**config.mk**
```make
export PLATFORM = ihp-sg13g2
export DESIGN_NAME = sprite_animator
export DESIGN_NICKNAME = d
export VERILOG_FILES = /design/src/rtl/sprite_animator.sv
export SDC_FILE = /design/constraint.sdc
export NUM_CORES = 1
export LEC_CHECK = 0
export BUFFER_PORTS_ARGS = -buffer_cell sg13g2_buf_4
export CORE_MARGIN = 30
export CORE_UTILIZATION = 55
export DETAILED_ROUTE_END_ITERATION = 8
export GPL_TIMING_DRIVEN = 1
export PLACE_DENSITY = 0.79
export SYNTH_ARGS = -nofsm -noshare
export SYNTH_HDL_FRONTEND = slang
export SYNTH_SLANG_ARGS = --single-unit
export TNS_END_PERCENT = 20
```
**constraint.sdc**
```tcl
create_clock -name clk -period 1.1 [get_ports clk]
set_input_delay 0.11 -clock clk [delete_from_list [all_inputs] [get_ports clk]]
set_output_delay 0.11 -clock clk [all_outputs]
set_load 0.1 [all_outputs]
```
**src/rtl/sprite_animator.sv**
```systemverilog
// Frame sequencer: FRAMES x 8-row sprite memory, stepped by sw rising edge or auto timer.
// Latency: sw seen high at edge E -> frame_idx at E+1, rows and frame_strobe at E+2; no backpressure.
module sprite_animator #(
  parameter int WIDTH    = 8,
  parameter int FRAMES   = 4,
  parameter int TICK_DIV = 25_000_000,
  parameter int FW       = $clog2(FRAMES)
) (
  input  logic             clk,
  input  logic             reset,
  input  logic             sw,
  input  logic             auto_en,
  input  logic             dir,
  input  logic             hold,
  input  logic             wr_en,
  input  logic [FW-1:0]    wr_frame,
  input  logic [2:0]       wr_row,
  input  logic [WIDTH-1:0] wr_data,
  output logic [WIDTH-1:0] data0,
  output logic [WIDTH-1:0] data1,
  output logic [WIDTH-1:0] data2,
  output logic [WIDTH-1:0] data3,
  output logic [WIDTH-1:0] data4,
  output logic [WIDTH-1:0] data5,
  output logic [WIDTH-1:0] data6,
  output logic [WIDTH-1:0] data7,
  output logic [FW-1:0]    frame_idx,
  output logic             frame_strobe
);

  localparam int TW = $clog2(TICK_DIV);
  localparam logic [FW-1:0] LAST_IDX = FW'(FRAMES - 1);
  localparam logic [TW-1:0] TCNT_END = TW'(TICK_DIV - 1);

  logic [WIDTH-1:0] mem  [FRAMES][8];
  logic [WIDTH-1:0] rows [8];
  logic [TW-1:0]    tcnt;
  logic             sw_s;
  logic             sw_prev;
  logic             adv_q;
  logic             step;
  logic             tick;
  logic             advance;
  logic [FW-1:0]    idx_next;

  assign step    = sw_s & ~sw_prev;
  assign tick    = auto_en & ~hold & (tcnt == TCNT_END);
  assign advance = (step | tick) & ~hold;

  // Explicit wrap compares keep non-power-of-two frame counts in range.
  always_comb begin
    idx_next = frame_idx;
    if (advance) begin
      if (dir) idx_next = (frame_idx == '0) ? LAST_IDX : frame_idx - 1'b1;
      else     idx_next = (frame_idx == LAST_IDX) ? '0 : frame_idx + 1'b1;
    end
  end

  always_ff @(posedge clk) begin
    if (reset) begin
      // Edge history reset high so a switch held through reset is not a step.
      sw_s         <= 1'b1;
      sw_prev      <= 1'b1;
      tcnt         <= '0;
      frame_idx    <= '0;
      adv_q        <= 1'b0;
      frame_strobe <= 1'b0;
      for (int r = 0; r < 8; r++) begin
        rows[r] <= '0;
        for (int f = 0; f < FRAMES; f++) mem[f][r] <= '0;
      end
    end else begin
      sw_s    <= sw;
      sw_prev <= sw_s;
      if (!auto_en)  tcnt <= '0;
      else if (!hold) tcnt <= (tcnt == TCNT_END) ? '0 : tcnt + 1'b1;
      frame_idx    <= idx_next;
      adv_q        <= advance;
      frame_strobe <= adv_q;
      for (int r = 0; r < 8; r++) rows[r] <= mem[frame_idx][r];
      if (wr_en && (int'(wr_frame) < FRAMES)) mem[wr_frame][wr_row] <= wr_data;
    end
  end

  assign data0 = rows[0];
  assign data1 = rows[1];
  assign data2 = rows[2];
  assign data3 = rows[3];
  assign data4 = rows[4];
  assign data5 = rows[5];
  assign data6 = rows[6];
  assign data7 = rows[7];

endmodule

```
---- Word-level counts from Yosys, hierarchy flattened ----
Memories as Yosys holds them, arrays and structs flattened. A register that Yosys moved wholly into a read port is not among the register bits.
Cells that the tools add are included.
word-level totals
  logic and storage cells ................. 61
  RAM bits ................................ 320
  memories ................................ 2
  bits in registers ....................... 31
  bits of input ports ..................... 20
cells by class
  reduce and logical (&&, ||, !) cells .... 4
  muxes and demuxes ....................... 25
  $add $sub $neg .......................... 3
  magnitude comparators ................... 2
  bitwise operators ....................... 17
  equal/unequal tests ..................... 2
memories
  memory  words  bits a word  rd ports  clocked after Yosys merged registers in  wr ports  line  text
  mem     4      64           1         1                                        4         35    logic [WIDTH-1:0] mem [FRAMES][8];
  rows    8      8            8         0                                        8         36    logic [WIDTH-1:0] rows [8];
operators with widths
  kind                     number
  $mux W64                 3
  $mux W8                  9
  $reduce_or A64 Y1        1
  $add A25 B1 Y25 const B  1
  $eq A25 B25 Y1 const B   1
  $mux W25                 1
  $demux W8 S3             1
  $mux W2                  6
  $or A1 B1 Y1             9
  $mux W1                  5
  $and A1 B1 Y1            4
  $ge A4 B4 Y1 const B     1
  $lt A4 B1 Y1 const B     1
  $not A3 Y4               1
  $not A1 Y1               3
  $add A2 B1 Y2 const B    1
  $eq A2 B2 Y1 const B     1
  $logic_not A2 Y1         1
  $reduce_or A2 Y1         1
  $sub A2 B1 Y2 const B    1
  $logic_and A1 B1 Y1      1

---- Logic depth before layout (Yosys ltp) ----
Gate-level depths: netlist of run 1.
  depth in word-level cells ............... 8
  mapped depth ............................ 7
  mapped depth without buffers ............ 5

---- Worst setup path after synthesis of run 1 ----
No wires, ideal clock.
  kind .................................... reg-to-reg
  start point ............................. reg tcnt[21]
  end point ............................... reg with a tool-made name
  cell stages (with the launch flop) ...... 7
  data required time ...................... 978 ps
  arrival time ............................ 1127 ps
  path slack .............................. -149 ps
  clock period less this slack ............ 1249 ps
  cell sequence ........................... dfrbpq_1 -> buf_8 -> nand4_1 -> nor4_2 -> nand4_1 -> a21oi_2 -> mux2_1
RTL lines
  item                      line  text
  start: declaration        37    logic [TW-1:0] tcnt;
  start signal: assignment  76    else if (!hold) tcnt <= (tcnt == TCNT_END) ? '0 : tcnt + 1'b1;

==> results of run 1 <==
-- where the power goes --
group / internal, µW / switching [µW] / total, µW
registers: 17500 / 29.1 / 17500
clock network: 7040 / 3640 / 10700
logic: 491 / 661 / 1150
-- layout make-up --
cell class | instances | area [µm²]
clock buffer | 58 | 2430
timing repair buffer | 330 | 3930
multi-input combinational | 842 | 12100
clock inverter | 1 | 5.44
fill | 2336 | 16700
tie | 353 | 2560
inverter | 11 | 59.9
sequential | 353 | 17300
-- timing repair --
action                     in CTS  in global routing
resized for setup              11                  6
cloned                          0                  0
setup buffers                   2                  1
hold endpoints to repair        3                  0
hold buffers                    2                  0
pin swaps                      16                  6
setup endpoints to repair      19                 23
-- metal layers --
layer	track usage (%)	routed length, µm	vias to the layer above
Metal4	0.0193	468	2
Metal2	20.1	30100	4784
Metal5	0	7	-
Metal1	-	-	5801
Metal3	12.3	22600	93
-- sequential cells by signal, summed over array words and instances, names as in the netlist, named ones only --
signal,cells
mem,256
adv_q,1
frame_strobe,1
tcnt,25
sw_s,1
rows,64
sw_prev,1
frame_idx,2
-- cells in the final DEF (no fill, tap or decap), drive strengths merged --
cell         synthesis  routed
a21o                 1       1
a21oi                5       5
a22oi                3       3
and2                 2       2
and3                 1       1
and4                 2       2
buf                140     386
dfrbpq             353     353
dlygate4sd3          0       2
inv                 11      12
mux2               258     258
mux4                64      64
nand2               19      19
nand2b               9       9
nand3               23      23
nand3b               1       1
nand4               20      20
nor2                48      48
nor2b              331     331
nor3                13      13
nor4                11      11
o21ai                6       6
or2                  5       5
or4                  7       7
tiehi                1     353
xnor2                7       7
xor2                 6       6
-- cell usage after synthesis --
cell type,n
dfrbpq_1,353
nor2b_1,331
mux2_1,258
buf_1,129
mux4_1,64
nor2_1,48
nand3_1,23
nand4_1,20
nand2_1,19
inv_1,11
nor3_1,10
nand2b_1,9
buf_2,7
nor4_1,7
or4_1,7
xnor2_1,7
o21ai_1,6
xor2_1,6
or2_1,5
a21oi_1,4
nor4_2,4
a22oi_1,3
nor3_2,3
and2_1,2
and4_1,2
buf_4,2
a21o_1,1
a21oi_2,1
and3_1,1
buf_16,1
buf_8,1
nand3b_1,1
tiehi,1
-- worst max-delay path, delay by kind of cell, from the launching register on --
family	cells	cell delay, ns
flops	1	0.18
simple gates	3	0.48
buf+inv	1	0.12
mux	1	0.18
compound gates	1	0.10
-- worst max-delay path by stage --
stage | from | endpoint | slack, ns | cells after the start
2_1_floorplan | tcnt[7] | tcnt[24] | -0.1 | 7
3_3_place_gp | tcnt[1] | flop | -0.17 | 7
3_5_place_dp | tcnt[1] | frame_idx[0] | -0.19 | 7
4_1_cts | tcnt[4] | flop | -0.11 | 7
5_1_grt | tcnt[4] | flop | -0.19 | 7
6_report | tcnt[22] | flop | -0.09 | 6
-- stage by stage --
stage          setup TNS (ns)  std cells  util, %  total power (µW)
2_1_floorplan           -1.02       1699        -             18400
3_3_place_gp           -26.18       1884     65.0             18800
3_5_place_dp           -34.80       1884     65.0             18800
4_1_cts                 -1.13       1947     69.7             29400
5_1_grt                 -3.53       1948     69.7             30000
6_report                -1.03       1948     69.7             29400
-- cells by family after synthesis --
kind of cell	synth area share, %
and+or+nand+nor	14.8
DFF	56.8
muxes	23.4
buffers and inverters	3.80
AOI/OAI and AO/OA	0.494
xor gates and xnor gates	0.620
other	0.0238
==> run metrics, run 1 <==
final setup margin=-0.0854 ns; Total Routing Usage GR=7.91%; area post-placement=35,700 µm²; max-fanout violation count=0; number of buffers created by CTS=54; final net count=1,965; Hold Path Class=in -> reg; Clock Skews=0.00792 ns; Critical Path Fanout Max=3; sequential area share after synthesis=56.8%; Syn Area/Cell=22.6 µm²; Power Dens Cells=766 nW/µm²; Worst R2R Start=tcnt[22]; slowest library cell on the worst path=nand4_1; cell taking the most area after synthesis=dfrbpq_1; final antenna-violating net count=0; clock latency on the worst-skew pair=0.32 ns; Ant. Diodes=0; Initial Util=55.3%; Worst slew margin=89.6%; DR vias/cell=5.48; RSZ-0062 raised after global routing=yes; Critical Path Sink Type=flop; post-detailed-route wirelength per cell=27.3 µm; failing checks=setup timing; antenna violations before repair=0; Yosys top cell area share=56.8%; Crit Path Category=reg -> reg; worst-margin pin slew=0.261 ns; routed via count=10,700; max_cap viols=0; worst hold endpoint=mem[2][55]; final setup violation count=21; Die X=295 µm; Worst Setup Start Kind=flop; core footprint=55,000 µm²; WP data arrival=1.38 ns; Placer Congestion=0.495; distinct cell type count of the synthesized netlist=33; vias in the first global route=11,800; VDD IR max=14,400 µV; TritonRoute pass-1 iters=4; leakage power total=1.33 µW; clock-pin slew on the worst setup and hold paths=0.03 ns; Syn Std Cell Area=30,400 µm²; max-slew violations=0; Yosys Warn Count=1; crit-path max cell delay=0.19 ns; R2R Setup Slk=-0.09 ns; CTS root buf=buf_8; Std-Cell Rows=62; Max Root-Sink Buffers=3; chip height=295 µm; htree depth=3; IO Count=87; area growth from synthesis to final layout=26.0%; pre-CTS setup slack=-0.193 ns; fmax=844 MHz; DP HPWL=39,500 µm; post-synthesis sequential element count=353; gr ovfl total=0; Residual DRC=0; crit path cell chain=nand4_1 > nor4_2 > nand4_1 > buf_2 > a21oi_2 > mux2_1; initial DRC count=361; Fin Hold WS=0.0362 ns; CTS sink count=353; TritonCTS clock tree=built; Post-Route WL=53,200 µm; Hold Path Stages=2; Well Taps=0; HP Start=wr_data[7]; Final Cell Area=38,300 µm²; minimum clock period=1.19 ns; required time worst endpoint=1.29 ns; FF-to-FF path depth=6; pin count of the biggest net entering global routing=9; CP dominant cell by count=nand4_1; status=finished, violations left; die area=87,200 µm²; Cells after Synth=1,347; number of port buffers=86; final hold violation count=0; first-pass GRT wire length=83,300 µm; period utilization=108%; top cells by area, synth=dfrbpq_1 (57%), mux2_1 (15%), nor2b_1 (9.9%); share of cells above drive strength 1=12.5%
Note: power is estimated with default switching activity, not from simulation.
==> run 2, diff against run 1 <==
--- a/config.mk
+++ b/config.mk
@@ -11,6 +11,7 @@
 export DETAILED_ROUTE_END_ITERATION = 8
 export GPL_TIMING_DRIVEN = 1
 export PLACE_DENSITY = 0.79
+export REMOVE_ABC_BUFFERS = 1
 export SYNTH_ARGS = -nofsm -noshare
 export SYNTH_HDL_FRONTEND = slang
 export SYNTH_SLANG_ARGS = --single-unit
==> run 2 against run 1 <==
Net effect: the run still ends with setup timing unresolved; flip-flop and latch count is the same; clock-buffer cell count is the same; critical path type unchanged; highest routed layer is now Metal4; design area grew 0.40%; die area is the same; largest power group unchanged.
==> run metrics, run 2 (synthesized netlist as in run 1, its figures left out) <==
status=finished, violations left; failing checks=setup timing; Total Routing Usage GR=7.94%; Critical Path Fanout Max=4; final antenna-violating net count=0; crit path cell chain=nand4_1 > buf_2 > buf_8 > nor4_2 > nand3_1 > or4_1 > nand3_1; Metal4 WL=1040 µm; post-detailed-route wirelength per cell=27.3 µm; largest register by flop count=mem; VDD IR max=11,400 µV; minimum clock period=1.22 ns; RSZ-0062 raised after global routing=yes; worst hold endpoint=mem[3][40]; final hold violation count=0; Clock Skews=0.00932 ns; TritonRoute pass-1 iters=5; vias in the first global route=11,800; Final Non-Filler Cells=1,957; Placer Congestion=0.504; initial DRC count=563; Ant. Diodes=0; Residual DRC=0; Final Util=70.0%; Power Dens Cells=763 nW/µm²; WP data arrival=1.42 ns; Hold Path Stages=2; DP HPWL=39,400 µm; DP Cell Count=1,888; CTS root buf=buf_8; share of cells above drive strength 1=12.8%; number of buffers created by CTS=54; Worst slew margin=91.1%; clock latency on the worst-skew pair=0.32 ns; CP top delay family=simple AND/OR/NAND/NOR gates; TritonCTS clock tree=built; slowest library cell on the worst path=or4_1; IO Count=87; CTS sink count=353; crit-path max cell delay=0.19 ns; area growth from synthesis to final layout=26.5%; final net count=1,974; chip height=295 µm; Worst R2R Start=tcnt[1]; max_cap viols=0; final setup margin=-0.122 ns; top sig layer=Metal4; Max Root-Sink Buffers=3; commonest non-fill, non-tap cell in the layout=tiehi; Post-Route WL=53,500 µm; core footprint=55,000 µm²; DR vias/cell=5.59; required time worst endpoint=1.29 ns; Buf/Inv on CP=2; largest registers=mem (256), rows (64), tcnt (25); Critical Path Sink Type=flop; Initial Util=55.3%; max-slew violations=0; FF-to-FF path depth=7; first-pass GRT wire length=83,900 µm; Die X=295 µm; Worst Setup Start Kind=flop; WL Metal3=22,400 µm; fmax=818 MHz; pre-CTS setup slack=-0.166 ns; Crit Path Category=reg -> reg; wl on Metal2=30,000 µm; die area=87,200 µm²; Std-Cell Rows=62; pin count of the biggest net entering global routing=9; number of port buffers=86; final setup violation count=23; worst-margin pin slew=0.224 ns; antenna violations before repair=0; most frequent cells in the layout=tiehi (353), dfrbpq_1 (352), nor2b_1 (330); htree depth=3; HP Start=wr_data[0]; leakage power total=1.32 µW; filler instances=2,334; Well Taps=0; gr ovfl total=0; FF-to-FF End=tcnt[21]; Total Power=29,400 µW; CP dominant cell by count=nand3_1; max-fanout violation count=0; Hold Path Class=in -> reg; R2R Setup Slk=-0.12 ns; max reg flops=256; routed via count=10,900; period utilization=111%; clock-pin slew on the worst setup and hold paths=0.03 ns
run 2: changes by cell type in the layout (fill, tap and decap cells not counted), sizes merged:
cell	previous run	this run
buf	386	396
dlygate4sd3	2	1
run 2: cell type report:
cell class | count | area (µm²) | area share (%)
clock buffers | 58 | 2430 | 6.33
repair buffers | 339 | 4080 | 10.6
inverters | 11 | 59.9 | 0.156
clock inverters | 1 | 5.44 | 0.0141
tie cells | 353 | 2560 | 6.66
flip-flops and latches | 353 | 17300 | 44.9
multi-input cells | 842 | 12100 | 31.3
run 2: how the worst max path moves through the flow:
stage                 start         end  slack (ns)  depth (start not counted)
floorplan              flop  rows[0][0]       -1.55                          2
global placement    tcnt[1]    tcnt[22]       -0.11                          7
detailed placement  tcnt[1]    tcnt[22]       -0.17                          7
CTS                 tcnt[0]    tcnt[22]       -0.09                          7
global route        tcnt[0]    tcnt[21]       -0.23                          7
finish              tcnt[1]    tcnt[21]       -0.12                          7
run 2: per-layer routing:
layer	up-vias	global-route usage, %
Metal5	-	0
Metal4	0	0.0676
Metal3	182	12.2
Metal2	4931	20.4
Metal1	5817	-
run 2: through the flow:
step / TNS, ns / hold slack (ns) / area, µm²
2_1_floorplan: -103.29 / 0.163 / 31900
3_3_place_gp: -3.04 / 0.257 / 35800
3_5_place_dp: -13.86 / 0.272 / 35800
4_1_cts: -1.09 / 0.0277 / 38400
5_1_grt: -3.30 / 0.0146 / 38500
6_report: -1.26 / 0.0527 / 38500
run 2: report_power, final:
| part | switching [µW] | total [µW] | internal (µW) |
|---|---|---|---|
| sequential | 34.0 | 17500 | 17500 |
| clock | 3620 | 10700 | 7040 |
| combinational | 658 | 1170 | 513 |
run 2: worst register-to-register path, delay by kind of cell (launching register included):
family | cells | stage delay [ns]
buffers and inverters | 2 | 0.20
flip-flops | 1 | 0.18
AND/OR/NAND/NOR | 5 | 0.73
run 2: timing repair:
item | CTS | global route
pin swaps | 22 | 11
hold endpoints to repair | 1 | 0
setup buffers | 6 | 4
hold buffers | 1 | 0
setup endpoints to repair | 24 | 26
gates resized for setup | 12 | 11
